[config.mk]
export PLATFORM = asap7
export DESIGN_NAME = cfa_frame_ctrl
export DESIGN_NICKNAME = d
export VERILOG_FILES = /design/src/rtl/cfa_frame_ctrl.sv
export SDC_FILE = /design/constraint.sdc
export NUM_CORES = 1
export LEC_CHECK = 0
export BUFFER_PORTS_ARGS = -buffer_cell BUFx3_ASAP7_75t_R
export CORE_ASPECT_RATIO = 0.7
export CORE_UTILIZATION = 40
export CORNER = TC
export DETAILED_ROUTE_END_ITERATION = 10
export GPL_ROUTABILITY_DRIVEN = 0
export PLACE_DENSITY = 0.65
export SYNTH_ARGS = -nofsm -noshare
export SYNTH_HDL_FRONTEND = slang
export SYNTH_SLANG_ARGS = --single-unit
[constraint.sdc]
# times in ps, capacitances in fF
create_clock -name clk -period 290 [get_ports clk]
set_input_delay 43.5 -clock clk [delete_from_list [all_inputs] [get_ports clk]]
set_output_delay 43.5 -clock clk [all_outputs]
set_load 1 [all_outputs]
[src/rtl/cfa_frame_ctrl.sv]
// Frame sequencer for the CFA demosaic path: launches the addressing logic, counts accepted
// pixels, flags complete 3x3 windows and traps a stalled address stream as a sticky error.
module cfa_frame_ctrl #(
  parameter int unsigned DIM_W   = 11,
  parameter int unsigned CNT_W   = 22,
  parameter int unsigned TIMEOUT = 255
) (
  input  logic             clk,
  input  logic             rst,
  input  logic             frameReq,
  input  logic [DIM_W-1:0] rowMaxIn,
  input  logic [DIM_W-1:0] colMaxIn,
  input  logic             sinkReady,
  input  logic             alReady,
  input  logic             alAddressValid,
  input  logic             clrErr,
  output logic             alStart,
  output logic [DIM_W-1:0] alRowMax,
  output logic [DIM_W-1:0] alColMax,
  output logic             alEn,
  output logic             frameAck,
  output logic             winValid,
  output logic [CNT_W-1:0] pixCount,
  output logic             busy,
  output logic             frameDone,
  output logic             err
);

  localparam int unsigned STALL_W = (TIMEOUT < 2) ? 1 : $clog2(TIMEOUT + 1);

  typedef enum logic [2:0] {
    StIdle,
    StLaunch,
    StRun,
    StDone,
    StError
  } state_e;

  state_e             state;
  logic [DIM_W-1:0]   row;
  logic [DIM_W-1:0]   col;
  logic [STALL_W-1:0] stall;
  logic               accept;
  logic               stall_cyc;
  logic               last_pix;

  // Backpressure gates the address stream directly; it never counts as a stall.
  assign alEn      = (state == StRun) && sinkReady;
  assign accept    = alEn && alAddressValid;
  assign stall_cyc = alEn && !alAddressValid;
  assign last_pix  = (row == alRowMax) && (col == alColMax);
  assign winValid  = accept && (row >= DIM_W'(2)) && (col >= DIM_W'(2));

  always_ff @(posedge clk) begin
    if (rst) begin
      state     <= StIdle;
      alStart   <= 1'b0;
      frameAck  <= 1'b0;
      frameDone <= 1'b0;
      err       <= 1'b0;
      busy      <= 1'b0;
      alRowMax  <= '0;
      alColMax  <= '0;
      pixCount  <= '0;
      row       <= '0;
      col       <= '0;
      stall     <= '0;
    end else begin
      alStart   <= 1'b0;
      frameAck  <= 1'b0;
      frameDone <= 1'b0;
      unique case (state)
        StIdle: begin
          if (frameReq && alReady) begin
            state    <= StLaunch;
            alStart  <= 1'b1;
            frameAck <= 1'b1;
            busy     <= 1'b1;
            alRowMax <= rowMaxIn;
            alColMax <= colMaxIn;
            pixCount <= '0;
            row      <= '0;
            col      <= '0;
            stall    <= '0;
          end
        end
        StLaunch: state <= StRun;
        StRun: begin
          if (accept) begin
            // Saturate rather than wrap if the count ever exceeds the port width.
            if (pixCount != '1) pixCount <= pixCount + CNT_W'(1);
            stall <= '0;
            if (col == alColMax) begin
              col <= '0;
              row <= row + DIM_W'(1);
            end else begin
              col <= col + DIM_W'(1);
            end
            if (last_pix) begin
              state     <= StDone;
              frameDone <= 1'b1;
            end
          end else if (stall_cyc) begin
            stall <= stall + STALL_W'(1);
            if (stall == STALL_W'(TIMEOUT - 1)) begin
              state <= StError;
              err   <= 1'b1;
            end
          end
        end
        StDone: begin
          state <= StIdle;
          busy  <= 1'b0;
        end
        StError: begin
          if (clrErr) begin
            state <= StIdle;
            err   <= 1'b0;
            busy  <= 1'b0;
          end
        end
        default: state <= StIdle;
      endcase
    end
  end

endmodule

### Yosys cells after proc, flatten, opt, wreduce, memory -nomap -nowiden

Index checks and enable logic that the tools add are counted.

* order comparisons: 2
* reductions and logical operators: 22
* multiplexer cells: 31
* bitwise logic cells: 3
* equal/unequal tests: 19
* add/sub/neg operators: 4

Operator list (number)
* 22-bit 2-to-1 mux: 3
* 11-bit 2-to-1 mux: 5
* 11-bit case mux with 2 select lines: 2
* 22-bit case mux with 2 select lines: 1
* 8-bit 2-to-1 mux: 3
* 11-bit by 1-bit adder with 11-bit output (second input constant): 2
* 22-bit by 1-bit adder with 22-bit output (second input constant): 1
* 11-bit == test: 2
* 11-bit by 2-bit >= comparator with 1-bit output (second input constant): 2
* 22-bit != test (second input constant): 1
* 3-bit 2-to-1 mux: 6
* 8-bit case mux with 2 select lines: 1
* 3-bit case mux with 4 select lines: 1
* 2-bit != test (second input constant): 5
* 5-bit AND reduction: 2
* 3-bit AND reduction: 3
* 8-bit by 1-bit adder with 8-bit output (second input constant): 1
* 8-bit == test (second input constant): 1
* 4-bit AND reduction: 2
* 1-bit logical AND: 7
* 1-bit 2-to-1 mux: 7
* 3-bit by 2-bit == test with 1-bit output (second input constant): 2
* 2-bit by 1-bit != test with 1-bit output (second input constant): 3
* 3-bit != test (second input constant): 2
* other kinds (13): 16

* output and inout bits: 51
* register bits after elaboration: 81

### Logic depth before layout (Yosys ltp)

Gate-level depths: netlist of the first run.

* word-level depth: 6
* depth in mapped cells: 7

### Worst setup path before layout of the first run

No wires, ideal clock.

* path type: reg-to-reg
* start point: register pixCount[2]
* end point: register pixCount[2]
* library setup time: 20.3 ps
* data arrival time: 296.4 ps
* required time: 269.7 ps
* cell stages (with the launch flop): 7
* slack: -26.7 ps
* period minus slack after synthesis: 316.7 ps
* cell sequence: DFFHQNx1 > OR4x2 > OR3x2 > OR4x2 > BUFx6f > NAND2x1 > AO221x2

* word-level cells in the longest chain between the ends: 4

Ends and longest elaborated chain
* start, declared: line 23 `output logic [CNT_W-1:0] pixCount,`
* start signal, assigned: line 91 `if (pixCount != '1) pixCount <= pixCount + CNT_W'(1);`
* 22-bit by 1-bit adder with 22-bit output: line 91
* 22-bit 2-to-1 mux: line 91
* 22-bit 2-to-1 mux: line 89 `if (accept) begin`
* 22-bit case mux with 2 select lines: line 72 `unique case (state)`

Several ways; a longest one is shown, not always the timed one. The select of a mux whose other input is x is not followed.
A chain may end at the register's enable or synchronous reset.

### Final worst setup path of the first run

* start point: register state[0]
* end point: output winValid

* word-level cells in the longest chain between the ends: 5

Ends and longest elaborated chain
* start, declared: line 39 `state_e state;`
* start signal, assigned: line 56 `state <= StIdle;`
* start signal, assigned: line 75 `state <= StLaunch;`
* start signal, assigned: line 87 `StLaunch: state <= StRun;`
* 3-bit by 2-bit == test with 1-bit output: line 48 `assign alEn = (state == StRun) && sinkReady;`
* 1-bit logical AND: line 48
* 1-bit logical AND: line 49 `assign accept = alEn && alAddressValid;`
* 1-bit logical AND (2 in a row): line 52 `assign winValid = accept && (row >= DIM_W'(2)) && (col >= DIM_W'(2));`
* end, declared: line 22 `output logic winValid,`

Every way passes these cells.

==> impl_metrics.xml, run 1 <==
<?xml version="1.0" encoding="UTF-8"?>
<metrics>
  <group name="route">
    <metric name="detail_route.iter0.violations" unit="">191</metric>
    <metric name="routed_via_density" unit="">7.428</metric>
    <metric name="detailedRoute.firstPassIterationCount" unit="">4</metric>
    <metric name="wl" unit="mm">1.796</metric>
    <metric name="detail_route.drc_violations" unit="">0</metric>
    <metric name="wire_per_inst" unit="microns">2.172</metric>
    <metric name="route.vias.total" unit="">6143</metric>
    <metric name="drtAntennaViolNets" unit="">0</metric>
  </group>
  <group name="placement">
    <metric name="post-dp-hpwl" unit="mm">1.287</metric>
    <metric name="dpl_cell_area" unit="sq um">84.93</metric>
    <metric name="placement.io_buffers" unit="">79</metric>
  </group>
  <group name="floorplanning">
    <metric name="fp.coreArea" unit="sq um">176.3</metric>
    <metric name="fp.dieArea" unit="sq um">236.9</metric>
    <metric name="initial_utilization" unit="%">40.51</metric>
    <metric name="std_cell_rows" unit="">41</metric>
    <metric name="floorplan.die.width" unit="microns">17.97</metric>
    <metric name="number_of_ports_placed_on_the_die_boundary" unit="">80</metric>
    <metric name="floorplan.die.height" unit="microns">13.18</metric>
  </group>
  <group name="sta">
    <metric name="timing.final.max_slew_violations" unit="">0</metric>
    <metric name="skew" unit="ps">4.728</metric>
    <metric name="number_of_hold_violations_in_the_final_report" unit="">0</metric>
    <metric name="slew_headroom" unit="%">73.08</metric>
    <metric name="final.period_utilization" unit="%">105.7</metric>
    <metric name="timing.final.ws_setup" unit="ps">-16.51</metric>
    <metric name="maxClockFrequency" unit="GHz">3.263</metric>
    <metric name="endpoints_failing_setup" unit="">15</metric>
    <metric name="grt_setup_unrepaired" unit="">true</metric>
    <metric name="worst_slew_pin_slew" unit="ps">86.16</metric>
    <metric name="post-route-min-period" unit="ps">306.5</metric>
  </group>
  <group name="critical_path">
    <metric name="setup.worst_path.class" unit="">reg2out</metric>
    <metric name="worst-endpoint-arrival" unit="ps">263</metric>
    <metric name="ff2ff_path_depth" unit="">8</metric>
    <metric name="worstPathRequired" unit="ps">247</metric>
    <metric name="timing.rr.start" unit="">state[2]</metric>
    <metric name="reg2reg_slack" unit="ps">-12</metric>
    <metric name="critPathMaxFanout" unit="">7</metric>
    <metric name="endpoint_kind" unit="">output port</metric>
    <metric name="crit-reg2reg-capture" unit="">pixCount[17]</metric>
    <metric name="critPathLaunchType" unit="">flop</metric>
  </group>
  <group name="power">
    <metric name="comb_power_share" unit="%">36.2</metric>
    <metric name="static_leakage" unit="nW">99.35</metric>
    <metric name="netSwitchingPower" unit="mW">0.2978</metric>
    <metric name="total_power" unit="mW">0.9280</metric>
    <metric name="intPower" unit="mW">0.6301</metric>
    <metric name="peakVddDrop" unit="mV">3.114</metric>
    <metric name="clkPwrFrac" unit="%">23.7</metric>
    <metric name="netSwitchingFraction" unit="%">32.09</metric>
    <metric name="p_per_area" unit="nW/um^2">10080</metric>
    <metric name="sequential_cell_fraction_of_total_power" unit="%">40.2</metric>
  </group>
  <group name="clocking">
    <metric name="ctsHtreeMaxLevel" unit="">3</metric>
    <metric name="clk-insertion-delay-late" unit="ps">66</metric>
    <metric name="clock_tree.buffer_depth" unit="">2</metric>
    <metric name="cts.reportedPaths.clkPinSlew" unit="ps">28</metric>
    <metric name="tritoncts" unit="">built</metric>
    <metric name="clock_tree.root_cell" unit="">BUFx4_ASAP7_75t_R</metric>
    <metric name="cts_made_buffers" unit="">9</metric>
    <metric name="numClockSinks" unit="">81</metric>
  </group>
  <group name="layout">
    <metric name="fillers" unit="">885</metric>
    <metric name="finish.net_count" unit="">769</metric>
    <metric name="post_route_cells_drive_above_1_share" unit="%">51.54</metric>
    <metric name="antenna-diode-count" unit="">0</metric>
    <metric name="postLayoutCellArea" unit="sq um">92.07</metric>
    <metric name="syn_to_final_growth" unit="%">28.88</metric>
  </group>
  <group name="min_path">
    <metric name="min_delay_path_depth" unit="">2</metric>
    <metric name="start_point_of_the_worst_min_delay_path" unit="">colMaxIn[9]</metric>
    <metric name="worstHoldEndpoint" unit="">alColMax[9]</metric>
    <metric name="min_path_type" unit="">in2reg</metric>
  </group>
  <group name="logic_synthesis">
    <metric name="netlist.top_cell.by_area" unit="">DFFHQNx1_ASAP7_75t_R</metric>
    <metric name="syn_avg_cell_area" unit="sq um">0.1283</metric>
    <metric name="postSynthNetCount" unit="">586</metric>
    <metric name="syn-instance-count" unit="">557</metric>
    <metric name="synth_cell_types" unit="">38</metric>
    <metric name="yosys.area.top_type_share" unit="%">33.06</metric>
    <metric name="synth.yosys.warnings" unit="">1</metric>
    <metric name="netlist_area" unit="sq um">71.44</metric>
    <metric name="synth-seq-cells" unit="">81</metric>
    <metric name="ys_top_cells_by_area" unit="">DFFHQNx1_ASAP7_75t_R 33%, XNOR2x2_ASAP7_75t_R 6.7%, OA211x2_ASAP7_75t_R 5.4%</metric>
    <metric name="seq_area_frac_synth" unit="%">33.06</metric>
  </group>
  <group name="flow_run">
    <metric name="cap_viol_max_count" unit="">0</metric>
  </group>
  <group name="global_routing">
    <metric name="grt_overflow" unit="">0</metric>
    <metric name="grt_start_max_net_pins" unit="">38</metric>
    <metric name="grt_pass1_wl" unit="mm">2.762</metric>
    <metric name="grt_pass1_vias" unit="">5553</metric>
    <metric name="global_route_usage_sum" unit="%">8.877</metric>
  </group>
  <group name="status">
    <metric name="failed_checks" unit="">setup timing</metric>
    <metric name="outcome" unit="">finished, violations left</metric>
  </group>
</metrics>
## state kept, by name, indices dropped and copies added (netlist names)
register	count
col	11
pixCount	22
row	11
stall	8
alColMax	11
frameDone	1
alRowMax	11
frameAck	1
err	1
state	3
busy	1
## placed cells by master, fill, tap and decap left out, drive strengths merged
master and count:
XOR2 11, OR3 29, NOR2 20, OA31 5, NAND2 15, AOI211 6
DFFHQN 81, AO221 7, BUF 215, INV 84, OR5 10, OAI22 2
AND2 21, NAND3 1, AO21 12, AO31 10, XNOR2 30, AO32 3
NOR3 3, OA211 33, OR4 23, OA22 2, AOI21 7, OAI21 8
AND3 28, AOI22 3, OR2 31, AND4 24, AND5 11, OA21 9
AOI221 1
## power by group through the flow
stage	clock network, mW	registers [mW]	logic (mW)
5_1_grt	0.232	0.374	0.347
6_report	0.219	0.373	0.336
3_5_place_dp	0	0.390	0.290
4_1_cts	0.221	0.373	0.309
2_1_floorplan	0	0.385	0.217
3_3_place_gp	0	0.389	0.289
## cell families (layout without fill, tap and decap cells)
kind of cell	Yosys count	after routing	share of synthesized area [%]
AND/OR/NAND/NOR	215	216	28.84
flip-flops	81	81	33.06
buffers and inverters	113	299	8.531
AO/OA/AOI/OAI	107	108	20.37
XOR/XNOR	41	41	9.204
## cell usage after synthesis
| cell type | instances |
|---|---|
| XOR2x2_ASAP7_75t_R | 11 |
| BUFx4f_ASAP7_75t_R | 2 |
| OR5x1_ASAP7_75t_R | 10 |
| AND5x2_ASAP7_75t_R | 1 |
| INVx1_ASAP7_75t_R | 80 |
| OA22x2_ASAP7_75t_R | 2 |
| OR3x2_ASAP7_75t_R | 1 |
| AOI211x1_ASAP7_75t_R | 6 |
| AND2x2_ASAP7_75t_R | 21 |
| NOR3x1_ASAP7_75t_R | 3 |
| BUFx3_ASAP7_75t_R | 2 |
| OR4x2_ASAP7_75t_R | 2 |
| AO21x1_ASAP7_75t_R | 12 |
| OA21x2_ASAP7_75t_R | 8 |
| XNOR2x2_ASAP7_75t_R | 30 |
| AND4x1_ASAP7_75t_R | 23 |
| NAND3x1_ASAP7_75t_R | 1 |
| OAI22x1_ASAP7_75t_R | 2 |
| AND3x1_ASAP7_75t_R | 28 |
| OR3x1_ASAP7_75t_R | 28 |
| NOR2x1_ASAP7_75t_R | 20 |
| AND5x1_ASAP7_75t_R | 10 |
| AOI221x1_ASAP7_75t_R | 1 |
| OAI21x1_ASAP7_75t_R | 8 |
| AO221x2_ASAP7_75t_R | 1 |
| AO221x1_ASAP7_75t_R | 6 |
| OR4x1_ASAP7_75t_R | 21 |
| NAND2x1_ASAP7_75t_R | 15 |
| AOI22x1_ASAP7_75t_R | 3 |
| AOI21x1_ASAP7_75t_R | 7 |
| OA211x2_ASAP7_75t_R | 33 |
| BUFx6f_ASAP7_75t_R | 1 |
| AO31x2_ASAP7_75t_R | 10 |
| AO32x1_ASAP7_75t_R | 3 |
| DFFHQNx1_ASAP7_75t_R | 81 |
| BUFx2_ASAP7_75t_R | 28 |
| OA31x2_ASAP7_75t_R | 5 |
| OR2x2_ASAP7_75t_R | 31 |
## how the worst max path moves through the flow
stage	from	to	slack, ps
floorplan	pixCount[2]	pixCount[2]	-26
global placement	state[1]	pixCount[13]	6
detailed placement	state[1]	pixCount[9]	0.3
CTS	row[3]	winValid	-17
global route	row[3]	winValid	-29
finish	state[0]	winValid	-17
## worst max-delay path, stage by stage, from the launching register on
cell                  delay, ps
DFFHQNx1_ASAP7_75t_R         63
NAND2x1_ASAP7_75t_R          16
OR3x1_ASAP7_75t_R            33
BUFx3_ASAP7_75t_R            27
OR3x1_ASAP7_75t_R            31
INVx1_ASAP7_75t_R            10
BUFx3_ASAP7_75t_R            17
## per-stage QoR
step	cells	util (%)	worst slack (ps)	hold WS (ps)	setup TNS, ps
3_5_place_dp	757	48.16	0.3462	67.12	0
5_1_grt	827	52.21	-28.74	0.01913	-184.1
2_1_floorplan	557	-	-26.22	58.30	-245.8
6_report	827	52.21	-16.51	4.420	-91.14
4_1_cts	796	50.49	-17.33	2.306	-32.76
3_3_place_gp	757	48.16	5.674	66.35	0
## per-layer routing
layer	routed length [microns]	GRT usage [%]	part of all wire, %
M2	774	22.73	43
M7	0	0	0
M6	0	0	0
M3	786	15.60	44
M4	190	3.201	11
M5	45	2.135	2.5
## layout make-up
type	count	area, sq um	area share [%]
Sequential cell	81	23.63	25.67
Timing Repair Buffer	203	18.23	19.79
Inverter	80	3.528	3.832
Multi-Input combinational cell	365	42.53	46.19
Clock inverter	4	0.4082	0.4434
Tap cell	82	2.391	2.597
Clock buffer	12	1.356	1.473
## repair_timing
item                       CTS  global route
hold buffers                 0            10
pin swaps                    5             8
setup endpoints to repair    2            29
hold endpoints to repair     0            10
gates cloned                 0             3
setup buffers               23            18
resized for setup            8             7
No activity file was read; power rests on OpenSTA's default activity.
==> run 2: changes to the inputs <==
--- a/config.mk
+++ b/config.mk
@@ -11,6 +11,7 @@
 export CORNER = TC
 export DETAILED_ROUTE_END_ITERATION = 10
 export GPL_ROUTABILITY_DRIVEN = 0
+export MAX_ROUTING_LAYER = M5
 export PLACE_DENSITY = 0.65
 export SYNTH_ARGS = -nofsm -noshare
 export SYNTH_HDL_FRONTEND = slang
==> impl_metrics.xml, run 2 (synthesis gave the netlist of run 1 again) <==
<?xml version="1.0" encoding="UTF-8"?>
<metrics>
  <group name="clocking">
    <metric name="clk-insertion-delay-late" unit="ps">67</metric>
    <metric name="numClockSinks" unit="">81</metric>
    <metric name="cts_made_buffers" unit="">9</metric>
    <metric name="cts.reportedPaths.clkPinSlew" unit="ps">29</metric>
    <metric name="clock_tree.root_cell" unit="">BUFx4_ASAP7_75t_R</metric>
    <metric name="clock_tree.buffer_depth" unit="">2</metric>
    <metric name="ctsHtreeMaxLevel" unit="">3</metric>
    <metric name="tritoncts" unit="">built</metric>
  </group>
  <group name="layout">
    <metric name="finish.net_count" unit="">767</metric>
    <metric name="layout.area.seq" unit="sq um">23.65</metric>
    <metric name="end_of_flow_core_utilization" unit="%">52.38</metric>
    <metric name="most-common-layout-cells" unit="">172 x BUFx3_ASAP7_75t_R, 79 x INVx1_ASAP7_75t_R, 79 x DFFHQNx1_ASAP7_75t_R</metric>
    <metric name="antenna-diode-count" unit="">0</metric>
    <metric name="layout_commonest_cell" unit="">BUFx3_ASAP7_75t_R</metric>
    <metric name="post_route_cells_drive_above_1_share" unit="%">51.41</metric>
    <metric name="syn_to_final_growth" unit="%">29.29</metric>
    <metric name="fillers" unit="">859</metric>
    <metric name="multiInputGateArea" unit="sq um">42.30</metric>
    <metric name="regMostFlops" unit="">pixCount</metric>
    <metric name="largest_register_ff_count" unit="">22</metric>
  </group>
  <group name="floorplanning">
    <metric name="number_of_ports_placed_on_the_die_boundary" unit="">80</metric>
    <metric name="floorplan.die.height" unit="microns">13.18</metric>
    <metric name="fp.dieArea" unit="sq um">236.9</metric>
    <metric name="std_cell_rows" unit="">41</metric>
    <metric name="initial_utilization" unit="%">40.51</metric>
    <metric name="floorplan.die.width" unit="microns">17.97</metric>
    <metric name="fp.coreArea" unit="sq um">176.3</metric>
  </group>
  <group name="sta">
    <metric name="skew" unit="ps">4.865</metric>
    <metric name="number_of_hold_violations_in_the_final_report" unit="">0</metric>
    <metric name="endpoints_failing_setup" unit="">17</metric>
    <metric name="worst_slew_pin_slew" unit="ps">85.34</metric>
    <metric name="post-route-min-period" unit="ps">309.6</metric>
    <metric name="timing.final.ws_setup" unit="ps">-19.64</metric>
    <metric name="final.setup.tns" unit="ps">-118.8</metric>
    <metric name="maxClockFrequency" unit="GHz">3.230</metric>
    <metric name="slew_headroom" unit="%">73.33</metric>
    <metric name="final.period_utilization" unit="%">106.8</metric>
    <metric name="timing.final.max_slew_violations" unit="">0</metric>
    <metric name="grt_setup_unrepaired" unit="">true</metric>
  </group>
  <group name="critical_path">
    <metric name="reg2reg_slack" unit="ps">-13</metric>
    <metric name="critPathMaxFanout" unit="">5</metric>
    <metric name="cpLargestDelayFamily" unit="">buffers and inverters</metric>
    <metric name="critPathBufInv" unit="">4</metric>
    <metric name="worst-endpoint-arrival" unit="ps">266</metric>
    <metric name="ff2ff_path_depth" unit="">8</metric>
    <metric name="crit_path_max_incr_delay" unit="ps">59</metric>
    <metric name="endpoint_kind" unit="">output port</metric>
    <metric name="worstPathRequired" unit="ps">247</metric>
    <metric name="critical-path-slowest-cell" unit="">DFFHQNx1_ASAP7_75t_R</metric>
    <metric name="timing.rr.start" unit="">state[2]</metric>
    <metric name="critPathLaunchType" unit="">flop</metric>
    <metric name="setup.worst_path.class" unit="">reg2out</metric>
    <metric name="worstPathCellList" unit="">BUFx3 &gt; OR3x1 &gt; BUFx6f &gt; OR3x1 &gt; INVx1 &gt; BUFx3</metric>
    <metric name="crit-reg2reg-capture" unit="">pixCount[17]</metric>
  </group>
  <group name="global_routing">
    <metric name="global_route_usage_sum" unit="%">11.43</metric>
    <metric name="grt_pass1_wl" unit="mm">2.722</metric>
    <metric name="grt_pass1_vias" unit="">5401</metric>
    <metric name="grt_overflow" unit="">0</metric>
    <metric name="grt_start_max_net_pins" unit="">38</metric>
  </group>
  <group name="placement">
    <metric name="post-dp-hpwl" unit="mm">1.290</metric>
    <metric name="placement.io_buffers" unit="">79</metric>
    <metric name="preCtsSetupSlack" unit="ps">-1.016</metric>
  </group>
  <group name="route">
    <metric name="routed-wl-m3" unit="microns">765</metric>
    <metric name="detailedRoute.firstPassIterationCount" unit="">3</metric>
    <metric name="route.vias.total" unit="">6012</metric>
    <metric name="wire_per_inst" unit="microns">2.128</metric>
    <metric name="wl" unit="mm">1.756</metric>
    <metric name="routed_via_density" unit="">7.287</metric>
    <metric name="detail_route.iter0.violations" unit="">124</metric>
    <metric name="drtAntennaViolNets" unit="">0</metric>
    <metric name="wl_m2" unit="microns">753</metric>
    <metric name="route.m4.wl" unit="microns">196</metric>
    <metric name="detail_route.drc_violations" unit="">0</metric>
  </group>
  <group name="power">
    <metric name="peakVddDrop" unit="mV">4.167</metric>
    <metric name="static_leakage" unit="nW">98.68</metric>
    <metric name="total_power" unit="mW">0.9521</metric>
    <metric name="p_per_area" unit="nW/um^2">10310</metric>
  </group>
  <group name="status">
    <metric name="outcome" unit="">finished, violations left</metric>
    <metric name="failed_checks" unit="">setup timing</metric>
  </group>
  <group name="flow_run">
    <metric name="cap_viol_max_count" unit="">0</metric>
  </group>
  <group name="min_path">
    <metric name="start_point_of_the_worst_min_delay_path" unit="">colMaxIn[2]</metric>
    <metric name="min_path_type" unit="">in2reg</metric>
    <metric name="worstHoldEndpoint" unit="">alColMax[2]</metric>
    <metric name="min_delay_path_depth" unit="">2</metric>
  </group>
</metrics>
==> run 2: changes by cell type in the layout (fill, tap and decap cells not counted), sizes merged <==
cell | before | now
BUF | 215 | 211
CKINVDC | 0 | 2
==> run 2: worst max-delay path by stage <==
stage	start	endpoint	cells after the start
global placement	state[1]	pixCount[13]	5
floorplan	pixCount[2]	pixCount[2]	6
global route	row[3]	winValid	6
detailed placement	state[1]	pixCount[17]	5
CTS	row[1]	winValid	6
finish	state[1]	winValid	6
==> run 2: area by class of cell <==
class,count,area share [%]
multi-input cells,365,45.79
flip-flops and latches,81,25.60
repair buffers,201,19.54
inverters,80,3.836
well taps,82,2.589
clock buffers,10,1.468
clock inverters,6,1.168
==> run 2: routing by layer <==
| metal | GRT usage, % | part of all wire (%) | vias to the layer above |
|---|---|---|---|
| M2 | 22.67 | 43 | 3180 |
| M6 | - | 0 | 0 |
| M3 | 15.65 | 44 | 431 |
| M5 | 1.844 | 2.3 | 0 |
| M1 | - | - | 2334 |
| M7 | - | 0 | - |
| M4 | 2.904 | 11 | 67 |
==> run 2: where the power goes <==
| part | leakage [nW] | switching [mW] | internal, mW |
|---|---|---|---|
| Clock | 2.64 | 0.139 | 0.105 |
| Combinational | 78.1 | 0.154 | 0.182 |
| Sequential | 18.0 | 0.0145 | 0.358 |
| Total | 98.7 | 0.308 | 0.644 |
==> run 2: per-stage QoR <==
step | instances | cell area (sq um) | hold WS, ps
final | 825 | 92.36 | 3.310
after CTS | 782 | 88.49 | 0.8408
after global routing | 825 | 92.36 | 0.1029
after detailed placement | 757 | 84.93 | 67.35
after floorplan | 557 | 71.57 | 58.30
after global placement | 757 | 84.93 | 66.35
==> run 2: what timing repair did <==
item | in CTS | in global routing
hold endpoints to repair | 0 | 16
endpoints found under the setup margin | 6 | 33
setup buffers | 9 | 25
gates cloned | 0 | 3
hold buffers | 0 | 16
pin swaps | 6 | 15
resized for setup | 7 | 10
==> run 3: changes to the inputs <==
--- a/config.mk
+++ b/config.mk
@@ -7,12 +7,12 @@
 export LEC_CHECK = 0
 export BUFFER_PORTS_ARGS = -buffer_cell BUFx3_ASAP7_75t_R
 export CORE_ASPECT_RATIO = 0.7
-export CORE_UTILIZATION = 40
+export CORE_UTILIZATION = 53
 export CORNER = TC
 export DETAILED_ROUTE_END_ITERATION = 10
 export GPL_ROUTABILITY_DRIVEN = 0
 export MAX_ROUTING_LAYER = M5
-export PLACE_DENSITY = 0.65
+export PLACE_DENSITY = 0.81
 export SYNTH_ARGS = -nofsm -noshare
 export SYNTH_HDL_FRONTEND = slang
 export SYNTH_SLANG_ARGS = --single-unit
==> impl_metrics.xml, run 3 (synthesis gave the netlist of run 1 again) <==
<?xml version="1.0" encoding="UTF-8"?>
<metrics>
  <group name="status">
    <metric name="outcome" unit="">finished, violations left</metric>
    <metric name="failed_checks" unit="">setup timing</metric>
  </group>
  <group name="route">
    <metric name="wl" unit="mm">1.734</metric>
    <metric name="drtAntennaViolNets" unit="">0</metric>
    <metric name="routed_via_density" unit="">7.658</metric>
    <metric name="detailedRoute.firstPassIterationCount" unit="">4</metric>
    <metric name="route.vias.total" unit="">6050</metric>
    <metric name="detail_route.drc_violations" unit="">0</metric>
    <metric name="wire_per_inst" unit="microns">2.195</metric>
    <metric name="detail_route.iter0.violations" unit="">183</metric>
  </group>
  <group name="critical_path">
    <metric name="worst-endpoint-arrival" unit="ps">260</metric>
    <metric name="crit_path_max_incr_delay" unit="ps">61</metric>
    <metric name="endpoint_kind" unit="">output port</metric>
    <metric name="critical-path-slowest-cell" unit="">DFFHQNx1_ASAP7_75t_R</metric>
    <metric name="worstSetupPathDepth" unit="">6</metric>
    <metric name="reg2reg_slack" unit="ps">0.7</metric>
    <metric name="critPathBufInv" unit="">3</metric>
    <metric name="crit-reg2reg-capture" unit="">col[9]</metric>
    <metric name="cpLargestDelayFamily" unit="">simple AND/OR/NAND/NOR gates</metric>
    <metric name="setup.worst_path.class" unit="">reg2out</metric>
    <metric name="worstPathRequired" unit="ps">247</metric>
    <metric name="ff2ff_path_depth" unit="">7</metric>
    <metric name="critPathMaxFanout" unit="">2</metric>
    <metric name="critPathLaunchType" unit="">flop</metric>
    <metric name="worstPathCellList" unit="">BUFx3 &gt; AND4x1 &gt; AND4x1 &gt; OR3x1 &gt; INVx1 &gt; BUFx3</metric>
    <metric name="timing.rr.start" unit="">state[2]</metric>
    <metric name="startpoint" unit="">row[2]</metric>
    <metric name="worstSetupEndpoint" unit="">winValid</metric>
  </group>
  <group name="clocking">
    <metric name="ctsHtreeMaxLevel" unit="">3</metric>
    <metric name="cts_made_buffers" unit="">9</metric>
    <metric name="tritoncts" unit="">built</metric>
    <metric name="clk-insertion-delay-late" unit="ps">65</metric>
    <metric name="cts.reportedPaths.clkPinSlew" unit="ps">26</metric>
    <metric name="clock_tree.root_cell" unit="">BUFx4_ASAP7_75t_R</metric>
    <metric name="numClockSinks" unit="">81</metric>
    <metric name="postCtsHoldBufs" unit="">0</metric>
    <metric name="clock_tree.buffer_depth" unit="">2</metric>
  </group>
  <group name="global_routing">
    <metric name="m4_layer_usage_reported_by_global_route" unit="%">3.781</metric>
    <metric name="grt_pass1_vias" unit="">5522</metric>
    <metric name="global_route_usage_sum" unit="%">14.66</metric>
    <metric name="grt_pass1_wl" unit="mm">2.694</metric>
    <metric name="grt_overflow" unit="">0</metric>
    <metric name="grt_busiest_layer" unit="">M2</metric>
    <metric name="grt_start_max_net_pins" unit="">38</metric>
    <metric name="use_m3" unit="%">20.60</metric>
    <metric name="use_m2" unit="%">28.33</metric>
  </group>
  <group name="sta">
    <metric name="maxClockFrequency" unit="GHz">3.299</metric>
    <metric name="number_of_hold_violations_in_the_final_report" unit="">0</metric>
    <metric name="timing.final.ws_setup" unit="ps">-13.12</metric>
    <metric name="final.period_utilization" unit="%">104.5</metric>
    <metric name="endpoints_failing_setup" unit="">1</metric>
    <metric name="slew_headroom" unit="%">72.91</metric>
    <metric name="timing.final.max_slew_violations" unit="">0</metric>
    <metric name="post-route-min-period" unit="ps">303.1</metric>
    <metric name="worst_slew_pin_slew" unit="ps">86.67</metric>
    <metric name="skew" unit="ps">4.302</metric>
    <metric name="grt_setup_unrepaired" unit="">true</metric>
    <metric name="final.setup.tns" unit="ps">-13.12</metric>
  </group>
  <group name="power">
    <metric name="static_leakage" unit="nW">96.77</metric>
    <metric name="p_per_area" unit="nW/um^2">10610</metric>
    <metric name="total_power" unit="mW">0.9510</metric>
    <metric name="peakVddDrop" unit="mV">2.989</metric>
  </group>
  <group name="layout">
    <metric name="layout.area.seq" unit="sq um">23.62</metric>
    <metric name="post_route_cells_drive_above_1_share" unit="%">49.44</metric>
    <metric name="regMostFlops" unit="">pixCount</metric>
    <metric name="fillers" unit="">626</metric>
    <metric name="syn_to_final_growth" unit="%">25.47</metric>
    <metric name="most-common-layout-cells" unit="">172 x BUFx3_ASAP7_75t_R, 81 x DFFHQNx1_ASAP7_75t_R, 79 x INVx1_ASAP7_75t_R</metric>
    <metric name="multiInputGateArea" unit="sq um">42.02</metric>
    <metric name="largest_register_ff_count" unit="">22</metric>
    <metric name="layout_commonest_cell" unit="">BUFx3_ASAP7_75t_R</metric>
    <metric name="antenna-diode-count" unit="">0</metric>
    <metric name="finish.net_count" unit="">744</metric>
  </group>
  <group name="flow_run">
    <metric name="cap_viol_max_count" unit="">0</metric>
  </group>
  <group name="floorplanning">
    <metric name="floorplan.die.height" unit="microns">11.71</metric>
    <metric name="initial_utilization" unit="%">54.69</metric>
    <metric name="std_cell_rows" unit="">35</metric>
    <metric name="floorplan.die.width" unit="microns">15.88</metric>
    <metric name="fp.dieArea" unit="sq um">186.0</metric>
    <metric name="number_of_ports_placed_on_the_die_boundary" unit="">80</metric>
    <metric name="fp.coreArea" unit="sq um">130.6</metric>
  </group>
  <group name="placement">
    <metric name="post-dp-hpwl" unit="mm">1.249</metric>
    <metric name="placement.io_buffers" unit="">79</metric>
  </group>
  <group name="min_path">
    <metric name="min_path_type" unit="">in2reg</metric>
  </group>
</metrics>
## run 3: cell count changes in the layout (fill, tap and decap cells not counted), moves of 2 or more
cell / change
BUFx2_ASAP7_75t_R: -15
BUFx6f_ASAP7_75t_R: -5
BUFx10_ASAP7_75t_R: +3
CKINVDCx5p33_ASAP7_75t_R: -2
DFFHQNx1_ASAP7_75t_R: +2
DFFHQNx2_ASAP7_75t_R: -2
INVx6_ASAP7_75t_R: -2
## run 3: layout make-up
class	instances	area share (%)
flip-flops and latches	81	26.35
clock buffers	15	2.407
repair buffers	179	18.05
inverters	80	3.920
well taps	70	2.277
clock inverters	1	0.1139
multi-input cells	364	46.88
## run 3: how the worst min path moves through the flow
stage / to / slack, ps / cells past startpoint / startpoint
2_1_floorplan: pixCount[16] / 58 / 1 / pixCount[16]
5_1_grt: alColMax[2] / 0.5 / 2 / colMaxIn[2]
3_3_place_gp: busy / 67 / 2 / busy
3_5_place_dp: busy / 69 / 2 / busy
6_report: busy / 5 / 2 / rst
4_1_cts: busy / 3 / 2 / rst
## run 3: worst register-to-register path, stage by stage (launching register included)
cell	delay [ps]
DFFHQNx1_ASAP7_75t_R	62
BUFx3_ASAP7_75t_R	27
AND5x2_ASAP7_75t_R	44
AO31x2_ASAP7_75t_R	35
BUFx6f_ASAP7_75t_R	25
AND3x1_ASAP7_75t_R	35
XNOR2x2_ASAP7_75t_R	38
AND2x2_ASAP7_75t_R	20
## run 3: layer usage
metal,part of all wire [%],vias to the layer above,routed length (microns)
M7,0,-,0
M6,0,0,0
M5,2.5,0,44
M4,16,54,273
M3,45,521,772
M2,37,3190,644
M1,-,2285,-
## run 3: power by group
part / switching [mW] / internal (mW)
Sequential: 0.0154 / 0.358
Combinational: 0.150 / 0.164
Clock: 0.119 / 0.145
## run 3: stage by stage
step	instances	utilization, %	setup WS, ps	area (sq um)	hold slack (ps)
final	790	68.62	-13.12	89.64	4.899
after global routing	790	68.62	-20.57	89.64	0.5104
after CTS	781	67.89	-10.22	88.69	3.176
after detailed placement	742	64.50	2.587	84.26	69.10
after global placement	742	64.50	7.010	84.26	66.74
after floorplan	557	-	-26.22	71.57	58.30
## run 3: what timing repair did
item                                   in CTS  in global routing
gates cloned                                0                  1
gates resized for setup                     5                  3
setup endpoints to repair                   2                 17
endpoints found under the hold margin       0                  0
setup buffers                              24                  8
pin swaps                                   4                  3
